$ cat config.mk
export PLATFORM = ihp-sg13g2
export DESIGN_NAME = rom_port_arbiter
export DESIGN_NICKNAME = d
export VERILOG_FILES = /design/src/rtl/rom_port_arbiter_pkg.sv /design/src/rtl/rr_arb2.sv /design/src/rtl/rom_port_arbiter.sv
export SDC_FILE = /design/constraint.sdc
export NUM_CORES = 1
export LEC_CHECK = 0
export ABC_AREA = 1
export BUFFER_PORTS_ARGS = -buffer_cell sg13g2_buf_2
export CAP_MARGIN = 10
export CORE_AREA = 20 20 171 114
export CTS_CLUSTER_DIAMETER = 40
export DETAILED_ROUTE_END_ITERATION = 8
export DIE_AREA = 0 0 191 134
export GPL_TIMING_DRIVEN = 0
export HOLD_SLACK_MARGIN = 0.03
export PLACE_DENSITY = 0.81
export SLEW_MARGIN = 20
export SYNTH_ARGS = -nofsm -noshare
export SYNTH_HDL_FRONTEND = slang
export SYNTH_SLANG_ARGS = --single-unit
$ cat constraint.sdc
create_clock -name clk -period 2.3 [get_ports clk]
set_input_delay 0.46 -clock clk [delete_from_list [all_inputs] [get_ports clk]]
set_output_delay 0.46 -clock clk [all_outputs]
set_load 0.01 [all_outputs]
$ cat src/rtl/rom_port_arbiter_pkg.sv
// rom_port_arbiter_pkg: shared types and constants for the instruction-ROM port arbiter.
package rom_port_arbiter_pkg;
    localparam int XLEN       = 32;
    localparam int ROM_AW_DEF = 12;
    localparam int CNT_W      = 3;
    localparam logic REQ_IF = 1'b0;
    localparam logic REQ_LD = 1'b1;
    typedef enum logic {IDLE, WAIT} rom_arb_state_e;
endpackage

$ cat src/rtl/rr_arb2.sv
// rr_arb2: two-way round-robin picker; on contention the requester that did not win last time is chosen.
module rr_arb2
    import rom_port_arbiter_pkg::*;
(
    input  logic [1:0] req,
    input  logic       last_grant,
    output logic [1:0] gnt
);
    assign gnt[0] = req[0] & (~req[1] | (last_grant == REQ_LD));
    assign gnt[1] = req[1] & (~req[0] | (last_grant == REQ_IF));
endmodule

$ cat src/rtl/rom_port_arbiter.sv
// rom_port_arbiter: shares a single-port instruction ROM between fetch and load ports,
// one transaction in flight, tagged registered responses, fetch kill on redirect.
module rom_port_arbiter
    import rom_port_arbiter_pkg::*;
#(
    parameter int ROM_AW  = ROM_AW_DEF,
    parameter int ROM_LAT = 1
) (
    input  logic              clk,
    input  logic              rst,
    input  logic              if_req_valid,
    input  logic [XLEN-1:0]   if_req_addr,
    output logic              if_req_ready,
    input  logic              if_kill,
    output logic              if_rvalid,
    output logic [XLEN-1:0]   if_rdata,
    output logic              if_rerr,
    input  logic              ld_req_valid,
    input  logic [XLEN-1:0]   ld_req_addr,
    output logic              ld_req_ready,
    output logic              ld_rvalid,
    output logic [XLEN-1:0]   ld_rdata,
    output logic              ld_rerr,
    output logic              rom_ce,
    output logic [ROM_AW-1:0] rom_addr,
    input  logic [XLEN-1:0]   rom_rdata,
    output logic              busy
);
    rom_arb_state_e   state, state_d;
    logic [CNT_W-1:0] cnt;
    logic             owner, last_grant, kill_pend, oor;
    logic [1:0]       gnt;
    logic [XLEN-1:0]  win_addr;
    logic             in_range, grant, capture, kill_eff, unused_ok;

    rr_arb2 u_arb (.req({ld_req_valid, if_req_valid}), .last_grant, .gnt);

    assign win_addr  = gnt[1] ? ld_req_addr : if_req_addr;
    assign in_range  = win_addr[XLEN-1:ROM_AW+2] == '0;
    assign unused_ok = ^win_addr[1:0];
    assign grant     = (state == IDLE) && (|gnt);
    assign capture   = (state == WAIT) && (cnt == CNT_W'(ROM_LAT));
    assign kill_eff  = kill_pend | (if_kill & (owner == REQ_IF));
    assign rom_ce    = grant & in_range;
    assign rom_addr  = win_addr[ROM_AW+1:2];
    assign busy      = state == WAIT;

    always_comb begin
        state_d      = state;
        if_req_ready = 1'b0;
        ld_req_ready = 1'b0;
        if (state == IDLE) begin
            if_req_ready = gnt[0];
            ld_req_ready = gnt[1];
            state_d      = |gnt ? WAIT : IDLE;
        end else if (capture) begin
            state_d = IDLE;
        end
    end

    always_ff @(posedge clk or posedge rst) begin
        if (rst) state <= IDLE;
        else     state <= state_d;
    end

    always_ff @(posedge clk or posedge rst) begin
        if (rst) begin
            cnt        <= '0;
            owner      <= REQ_IF;
            last_grant <= REQ_LD;
            kill_pend  <= 1'b0;
            oor        <= 1'b0;
            if_rvalid  <= 1'b0;
            if_rerr    <= 1'b0;
            if_rdata   <= '0;
            ld_rvalid  <= 1'b0;
            ld_rerr    <= 1'b0;
            ld_rdata   <= '0;
        end else begin
            if_rvalid <= 1'b0;
            if_rerr   <= 1'b0;
            ld_rvalid <= 1'b0;
            ld_rerr   <= 1'b0;
            if (grant) begin
                owner      <= gnt[1];
                last_grant <= gnt[1];
                kill_pend  <= 1'b0;
                cnt        <= CNT_W'(1);
                oor        <= ~in_range;
            end else if (state == WAIT) begin
                cnt <= cnt + 1'b1;
                if (if_kill && owner == REQ_IF) kill_pend <= 1'b1;
                // A killed fetch still updates rdata; only the valid/err pulse is suppressed.
                if (capture && owner == REQ_IF) begin
                    if_rdata  <= oor ? '0 : rom_rdata;
                    if_rvalid <= ~kill_eff;
                    if_rerr   <= oor & ~kill_eff;
                end else if (capture) begin
                    ld_rdata  <= oor ? '0 : rom_rdata;
                    ld_rvalid <= 1'b1;
                    ld_rerr   <= oor;
                end
            end
        end
    end
endmodule

# ---- Word-level counts from Yosys, hierarchy flattened
# Index checks and enable logic that the tools add are counted.
dict set report op_classes {
  addsub 1
  eq_ne 1
  muxes 26
  bitwise_logic 17
  reduce_logical 11
}
# op n
set ops {}
lappend ops {{two-way mux 32 bit} 2}
lappend ops {{two-way mux 1 bit} 22}
lappend ops {{logical NOT 18 bit} 1}
lappend ops {{inverter 1 bit} 9}
lappend ops {{two-way mux 3 bit} 2}
lappend ops {{AND 1 bit} 5}
lappend ops {{logical AND 1 bit} 4}
lappend ops {{AND reduction 4 bit} 1}
lappend ops {{nonzero test 2 bit} 2}
lappend ops {{adder 3 x 1 -> 3 bit, second input constant} 1}
lappend ops {{equality test 3 x 1 -> 1 bit, second input constant} 1}
lappend ops {{bitwise OR 1 bit} 3}
lappend ops {{AND reduction 3 bit} 1}
lappend ops {{AND reduction 2 bit} 1}
lappend ops {{OR reduction 2 bit} 1}
dict set report totals {
  regBits 76
  input_bits 101
  output_inout_bits 84
  wordCells 68
}

# ---- Logic depth before layout (Yosys ltp)
# Gate-level depths: netlist of the first run.
dict set report logic_depth {
  word_depth 8
  depth_mapped 9
  ltp_nobuf 9
}

# ---- By module
# From an unflattened synthesis of the first run, not the netlist that was laid out.
dict set report unflattened {
  cells_unflattened 379
  hier_area_um2 6423.0
}
# module instances cells_per_inst area_each_um2
set by_module_without_submodules {}
lappend by_module_without_submodules {rom_port_arbiter 1 374 6377.6}
lappend by_module_without_submodules {rr_arb2 1 5 45.4}

# ---- Worst setup path after synthesis of the first run
# OpenSTA, ideal clock, no wires.
dict set report synth_timing {
  path_type {input port to output port}
  from {in if_req_valid}
  to {out rom_ce}
  arrival_time_ns 0.935
  required_time_ns 1.840
  setup_slack_ns 0.905
  path_stages 7
  n_path_buf 0
  path_cell_list {nand2_1 nand2_2 inv_1 nand2_1 nand2_1 inv_1 a21oi_1}
}
dict set report synth_between {
  elab_chain_len 6
}
# item line_no
set synth_rtl {}
lappend synth_rtl {{from (decl)} rom_port_arbiter.sv:11} ;# input logic if_req_valid,
lappend synth_rtl {{inverter 1 bit} rr_arb2.sv:10} ;# assign gnt[1] = req[1] & (~req[0] | (last_grant == REQ_IF));
lappend synth_rtl {{bitwise OR 1 bit} rr_arb2.sv:10}
lappend synth_rtl {{AND 1 bit} rr_arb2.sv:10}
lappend synth_rtl {{two-way mux 32 bit / OR reduction 2 bit (equally long branches)} {rom_port_arbiter.sv:38, rom_port_arbiter.sv:41}}
lappend synth_rtl {{logical NOT 18 bit / logical AND 1 bit (equally long branches)} {rom_port_arbiter.sv:39, rom_port_arbiter.sv:41}}
lappend synth_rtl {{AND 1 bit (*)} rom_port_arbiter.sv:44} ;# assign rom_ce = grant & in_range;
lappend synth_rtl {{to (decl)} rom_port_arbiter.sv:24} ;# output logic rom_ce,
# Mark *: on every way between the ends. The rest lies on a longest branch, timed or not.

# ---- Worst setup path in the final report of the first run
dict set report layout_timing {
  from {in if_req_valid}
  to {out rom_addr[11]}
}
dict set report layout_between {
  elab_chain_len 4
}
# item line_no
set layout_rtl {}
lappend layout_rtl {{inverter 1 bit} rr_arb2.sv:10}
lappend layout_rtl {{bitwise OR 1 bit} rr_arb2.sv:10}
lappend layout_rtl {{AND 1 bit} rr_arb2.sv:10}
lappend layout_rtl {{two-way mux 32 bit} rom_port_arbiter.sv:38} ;# assign win_addr = gnt[1] ? ld_req_addr : if_req_addr;
lappend layout_rtl {{to (decl)} rom_port_arbiter.sv:25} ;# output logic [ROM_AW-1:0] rom_addr,
# No other way between the ends.

==> key figures, run 1 <==
Placement
  – DP Wirelength: about 15000 microns
  – Placed Instances: around 600
  – Port Buffer Count: between 150 and 200
  – Cell Area, Placed: slightly above 8000 sq um
  – Routability cong.: ~0.58

Status
  – Failing checks: max-fanout violations
  – Status: finished with violations

Critical path
  – Startpoint types: input port
  – Slowest CP cell: mux2_1
  – WP data arrival: around 1300 ps
  – CP max stage delay: between 200 and 250 ps
  – Worst setup EP type: primary output
  – Critical path class: in -> out
  – CP most frequent cell: buf_2
  – Cell Chain, Critical Path: buf_2 > nand2_1 > nand2_2 > buf_2 > buf_1 > mux2_1 > buf_2
  – CP Max Fanout: 8
  – Worst path required time: roughly 1800 ps

Power
  – Power share of the combinational group: between 20 and 30%
  – Clock share of power: 24.3%
  – Power Density: between 600 and 700 nW/um^2
  – Internal power: about 4.5 mW
  – Sequential share of power: 46.7%
  – Peak supply drop: approximately 0.014 V
  – Leakage: 364 nW
  – Net switching power: ~1.6 mW
  – Sw Ratio: between 20% and 30%

Synth
  – Yosys reg bits: 76
  – Ys Warns: 1
  – Syn Nets: approximately 480
  – Synthesized area per cell: 17.0 sq um
  – Syn Std Cell Area: roughly 6400 sq um
  – Netlist cell types: 22
  – Post-synthesis sequential area ratio: approximately 58%
  – Mapped Cells: approximately 380

Finish
  – Area growth from synthesis to layout: 41.4%
  – Highest-count cells in the layout ignoring fill and taps: 186 x buf_2, 78 x inv_1, 76 x dfrbpq_1
  – Final instance area: between 9000 and 10000 sq um
  – Final core utilization: between 60% and 70%
  – Leading registers by flop count: if_rdata x32, ld_rdata x32, cnt x3
  – Share of cells above drive strength 1: 35.6%
  – Ant diodes: 0
  – Layout Cells excl Fill: 613
  – Fin nets: approximately 700
  – Fillers: ~670
  – Commonest non-fill, non-tap cell in the layout: buf_2

Hold path
  – Worst min path class: reg -> reg

Die
  – Initial Util: between 40 and 50%
  – Core Region: 13700 sq um
  – I/O pin cnt: around 190
  – Num rows: 24
  – N_taps: 0
  – Die X: between 150 and 200 microns
  – Die Area: roughly 26000 sq um
  – Die height: 134 microns

STA
  – Maximum clock rate: a little under 600 MHz
  – RSZ-0062 raised after global routing: false
  – Max-fanout violation count: 1
  – Final Cycle Share: 75.2%
  – Clock period minus final worst setup slack: 1730 ps
  – Worst Tran Pin Value: between 300 and 400 ps
  – Fin. Hold Viols: 0
  – Normalized max-slew margin: between 80% and 90%
  – Setup violations, final: 0
  – Slew Limit Fails: 0
  – Fin Clk Skew: around 9.5 ps

CTS
  – Resized cells post-CTS: 0
  – CTS tree: built
  – Post-CTS Setup Inserts: 0
  – Clk buf depth: 2
  – Htree depth: 4
  – Root buffer cell: buf_8
  – Hold buffer count at cts: 0
  – Later-pin clock latency in the skew report: around 290 ps
  – Clock buffer count from CTS: 17
  – Reg clk slew, reported paths: roughly 30 ps
  – Clk sinks: 76

Detailed routing
  – First-pass DRT Iterations: 4
  – Via count: ~3300
  – Metal3 Routed Length: 7960 microns
  – WL final: around 18000 microns
  – Wire length on Metal2: about 9500 microns
  – Metal4 wire length: ~160 microns
  – Drc violations: 0
  – Vias per inst: between 5 and 6
  – Drt wl/cell: 28.8 microns
  – Initial DRC count: 137
  – Routed Antenna Nets: 0

Global routing
  – Gr usage total: approximately a tenth
  – Gr ovfl total: 0
  – First-pass GRT wire length: roughly 26000 microns
  – Largest net degree at the start of global routing: 17
  – Vias in the first global route: 3669
  – Initial antenna violation count: 0

Job
  – Max-Cap Viols: 0
[synth_stat cells]
| cell | instances | area share (%) |
|---|---|---|
| a21o_1 | 1 | 0.20 |
| a21oi_1 | 66 | 9.3 |
| and2_1 | 2 | 0.28 |
| and3_1 | 1 | 0.20 |
| buf_1 | 5 | 0.56 |
| buf_16 | 2 | 1.4 |
| buf_2 | 6 | 0.85 |
| buf_4 | 1 | 0.23 |
| buf_8 | 8 | 2.9 |
| dfrbpq_1 | 76 | 58 |
| inv_1 | 74 | 6.3 |
| inv_2 | 1 | 0.11 |
| mux2_1 | 12 | 3.4 |
| nand2_1 | 17 | 1.9 |
| nand2_2 | 1 | 0.17 |
| nand3_1 | 36 | 5.1 |
| nor2_1 | 27 | 3.0 |
| nor2b_1 | 2 | 0.28 |
| nor3_1 | 1 | 0.14 |
| nor3_2 | 2 | 0.51 |
| o21ai_1 | 35 | 4.9 |
| xor2_1 | 1 | 0.23 |
[layer usage]
layer / vias to the layer above / share of wire, % / global-route usage [%]
Metal4: 0 / 0.89 / 0
Metal5: - / 0 / 0
Metal3: 35 / 45 / 15.5
Metal1: 1744 / - / -
Metal2: 1566 / 54 / 23.0
[final timing paths]
kind | startpoint | to | slack [ps] | cells after the start
worst max-delay path | if_req_valid | rom_addr[11] | 570 | 7
min in group asynchronous | rst | if_rdata[15]$_DFFE_PP0P_ | 760 | 4
worst min register to register | kill_pend$_DFFE_PP0P_ | if_rvalid$_DFF_PP0_ | 260 | 1
worst max register to register | cnt[0]$_DFFE_PP0P_ | ld_rdata[7]$_DFFE_PP0P_ | 790 | 10
max in group asynchronous | rst | ld_rdata[29]$_DFFE_PP0P_ | 1190 | 5
worst min-delay path | kill_pend$_DFFE_PP0P_ | if_rvalid$_DFF_PP0_ | 260 | 1
[critical path: cells and delay by family]
family	cells	cell delay [ps]
muxes	1	220
buffers and inverters	4	460
and+or+nand+nor	2	130
[metrics by stage]
step / TNS, ps / setup slack [ps] / hold WS, ps / total power, mW
floorplan: 0 / 311 / 248 / 3.76
global placement: -12510 / -193 / 257 / 4.49
detailed placement: 0 / 573 / 259 / 4.63
CTS: 0 / 558 / 267 / 6.13
global route: 0 / 405 / 274 / 6.37
finish: 0 / 571 / 265 / 6.08
[cell type report]
| cell class | count | area [sq um] | share of cell area (%) |
|---|---|---|---|
| inverters | 75 | 410 | 4.51 |
| multi-input cells | 204 | 1910 | 21.0 |
| clock buffers | 17 | 749 | 8.25 |
| plain buffers | 22 | 385 | 4.23 |
| repair buffers | 215 | 1890 | 20.8 |
| flip-flops and latches | 76 | 3720 | 41.0 |
| clock inverters | 4 | 21.8 | 0.240 |
[cells by family after synthesis]
logic type	share of synthesized area, %
muxes	3.39
xor gates and xnor gates	0.226
and+or+nand+nor	11.6
AOI/OAI and AO/OA	14.5
buffers and inverters	12.4
DFF	57.9
[power groups by stage]
stage               Combinational [mW]  Clock (mW)  Sequential [mW]
finish                            1.76        1.48             2.84
global route                      1.95        1.54             2.88
floorplan                        0.827           0             2.93
CTS                               1.79        1.49             2.84
detailed placement                1.78           0             2.85
global placement                  1.65           0             2.84
No activity file was read; power rests on OpenSTA's default activity.
==> run 2: changes to the inputs <==
--- a/config.mk
+++ b/config.mk
@@ -8,13 +8,13 @@
 export ABC_AREA = 1
 export BUFFER_PORTS_ARGS = -buffer_cell sg13g2_buf_2
 export CAP_MARGIN = 10
-export CORE_AREA = 20 20 171 114
+export CORE_AREA = 20 20 179 119
 export CTS_CLUSTER_DIAMETER = 40
 export DETAILED_ROUTE_END_ITERATION = 8
-export DIE_AREA = 0 0 191 134
+export DIE_AREA = 0 0 199 139
 export GPL_TIMING_DRIVEN = 0
 export HOLD_SLACK_MARGIN = 0.03
-export PLACE_DENSITY = 0.81
+export PLACE_DENSITY = 0.77
 export SLEW_MARGIN = 20
 export SYNTH_ARGS = -nofsm -noshare
 export SYNTH_HDL_FRONTEND = slang
==> constraint.sdc (replaced) <==
create_clock -name clk -period 1.5 [get_ports clk]
set_input_delay 0.3 -clock clk [delete_from_list [all_inputs] [get_ports clk]]
set_output_delay 0.3 -clock clk [all_outputs]
set_load 0.01 [all_outputs]
==> run 2 against run 1 <==
The flow still finishes with violations (max-fanout violations). Worst hold slack worse by 120 ps. Critical path type is now reg -> out. Register-to-register slack worse by 680 ps. Largest cell class unchanged. Final cell count up 0.98%. Utilization down 5.3 points. Sequential share of layout area down 0.33 points.
==> key figures, run 2 (synthesis results as in run 1) <==
Critical path
  – WP data arrival: 1100 ps (-170 ps)
  – Startpoint types: register
  – FF-to-FF path depth: 9 (-1)
  – Worst setup EP type: primary output
  – Critical path class: reg -> out
  – Worst path required time: 1200 ps (-640 ps)
  – RR Startpoint: cnt[0]$_DFFE_PP0P_
  – R2R Path End: ld_rdata[1]$_DFFE_PP0P_
  – R2R setup slack: 110 ps (-680 ps)
  – CP Max Fanout: 8 (unchanged)

Finish
  – Commonest non-fill, non-tap cell in the layout: buf_2
  – Fin nets: 718 (+0.84%)
  – Layout Cells excl Fill: 619 (+0.98%)
  – Ant diodes: 0 (unchanged)
  – Leading registers by flop count: if_rdata x32, ld_rdata x32, cnt x3
  – Highest-count cells in the layout ignoring fill and taps: 189 x buf_2, 76 x dfrbpq_1, 75 x inv_1
  – Fillers: 794 (+18%)
  – Area growth from synthesis to layout: 42.5%
  – Share of cells above drive strength 1: 36.5% (+0.95 points)
  – Final core utilization: 61.2% (-5.3 points)

Placement
  – DP Wirelength: 15600 microns (+6.1%)
  – Placed Instances: 592 (unchanged)
  – Port Buffer Count: 180 (unchanged)
  – Routability cong.: 0.558 (-2.9%)

Detailed routing
  – Vias per inst: 5.50 (+0.72%)
  – Drt wl/cell: 30.1 microns (+4.6%)
  – Metal3 Routed Length: 8390 microns (+5.3%)
  – WL final: 18600 microns (+5.6%)
  – First-pass DRT Iterations: 4 (unchanged)
  – Routed Antenna Nets: 0 (unchanged)
  – Drc violations: 0 (unchanged)
  – Wire length on Metal2: 9970 microns (+4.9%)
  – Via count: 3402 (+1.7%)
  – Initial DRC count: 171 (+25%)
  – Metal4 wire length: 260 microns (+66%)

CTS
  – Clock buffer count from CTS: 17 (unchanged)
  – Reg clk slew, reported paths: 30 ps (about the same)
  – Root buffer cell: buf_8
  – Clk buf depth: 2 (unchanged)
  – Htree depth: 4 (unchanged)
  – Later-pin clock latency in the skew report: 290 ps (about the same)
  – CTS tree: built
  – Hold buffer count at cts: 0 (unchanged)
  – Clk sinks: 76 (unchanged)

STA
  – Normalized max-slew margin: 89.7% (+1.8 points)
  – Min Hold Slack: 143 ps (-121 ps)
  – Setup tns final: 0 ps (unchanged)
  – Fin. Hold Viols: 0 (unchanged)
  – Fin Clk Skew: 6.00 ps (-3.55 ps)
  – Maximum clock rate: just over 700 MHz
  – Worst Tran Pin Value: 259 ps (-46.2 ps)
  – Clock period minus final worst setup slack: around 1400 ps
  – Setup violations, final: 0 (unchanged)
  – Final Cycle Share: around 94%
  – Max-fanout violation count: 1 (unchanged)
  – Slew Limit Fails: 0 (unchanged)

Power
  – Internal power: 6.92 mW (+54%)
  – Sw Ratio: 26.5% (+0.48 points)
  – Total power: 9.42 mW (+55%)
  – Power Density: 1030 nW/um^2 (+54%)
  – Net switching power: 2.50 mW (+58%)
  – Power share of the combinational group: 29.5% (+0.5 points)
  – Clock share of power: 24.1% (-0.2 points)
  – Sequential share of power: 46.3% (-0.4 points)
  – Leakage: 433 nW (+19%)
  – Peak supply drop: 0.0104 V (-25%)

Die
  – Die Area: 27700 sq um (+8.1%)
  – Die height: 139 microns (+3.7%)
  – N_taps: 0 (unchanged)
  – Die X: 199 microns (+4.2%)
  – Core Region: 15000 sq um (+9.5%)
  – Num rows: 25 (+4.2%)
  – Initial Util: 42.9% (-4.1 points)
  – I/O pin cnt: 185 (unchanged)

Global routing
  – Largest net degree at the start of global routing: 17 (unchanged)
  – Gr usage total: 8.83% (-0.56 points)
  – Vias in the first global route: 3682 (+0.35%)
  – Initial antenna violation count: 0 (unchanged)
  – Gr ovfl total: 0 (unchanged)
  – First-pass GRT wire length: 26900 microns (+2.1%)

Job
  – Max-Cap Viols: 0 (unchanged)

Status
  – Failing checks: max-fanout violations
  – Status: finished with violations

Hold path
  – Hold depth: 2 (+1)
  – Hold wc startpoint: if_kill
  – Worst min path class: in -> reg
  – Worst Hold Path EP: if_rvalid$_DFF_PP0_
run 2: cell types whose count changed in the layout (fill, tap and decap cells not counted), sizes merged:
cell	change
buf	+6
run 2: stage by stage:
stage                     setup WS (ps)  instance area, sq um
after floorplan                     331                  6430
after global placement            -5.08                  8060
after detailed placement          -36.8                  8320
after CTS                          13.8                  9100
after global routing              -9.58                  9160
final                              97.1                  9160
run 2: critical path: stages, from the launching register on:
cell and delay (ps):
dfrbpq_1 180, inv_1 50, nand2_1 60, nand2_2 70, buf_2 110, buf_8 90, mux2_1 160, buf_2 90
run 2: cell type report:
cell class / count / area [sq um] / share of cell area, %
inverters: 75 / 415 / 4.54
multi-input cells: 204 / 1910 / 20.9
flip-flops and latches: 76 / 3720 / 40.6
repair buffers: 221 / 1950 / 21.3
plain buffers: 22 / 385 / 4.20
clock buffers: 17 / 749 / 8.18
clock inverters: 4 / 21.8 / 0.238
run 2: power by group through the flow:
stage / Clock, mW / Combinational [mW] / Sequential, mW
floorplan: 0 / 1.27 / 4.49
global placement: 0 / 2.55 / 4.35
global route: 2.36 / 3.05 / 4.42
detailed placement: 0 / 2.77 / 4.37
CTS: 2.30 / 2.79 / 4.36
finish: 2.27 / 2.78 / 4.36
run 2: timing repair:
item,in CTS,in global routing
gates cloned,0,0
pin swaps,0,4
setup endpoints to repair,18,36
gates resized for setup,4,5
setup buffers,0,6
run 2: worst max-delay path by stage:
stage          cells after the start                       to  slack, ps              startpoint
2_1_floorplan                      1           busy$_DFF_PP0_        330                     rst
5_1_grt                            8                   rom_ce        -10  last_grant$_DFFE_PP1P_
4_1_cts                            6                   rom_ce         10          busy$_DFF_PP0_
3_5_place_dp                       9  ld_rdata[1]$_DFFE_PP0P_        -40      cnt[0]$_DFFE_PP0P_
6_report                           7              rom_addr[8]        100  last_grant$_DFFE_PP1P_
3_3_place_gp                       2  if_rdata[2]$_DFFE_PP0P_         -5                     rst
run 2: layer usage:
layer   track usage, %  up-vias  part of all wire (%)
Metal1               -     1757                     -
Metal2            21.0     1601                    54
Metal3            14.7       44                    45
Metal4           0.242        0                   1.4
Metal5               0        -                     0
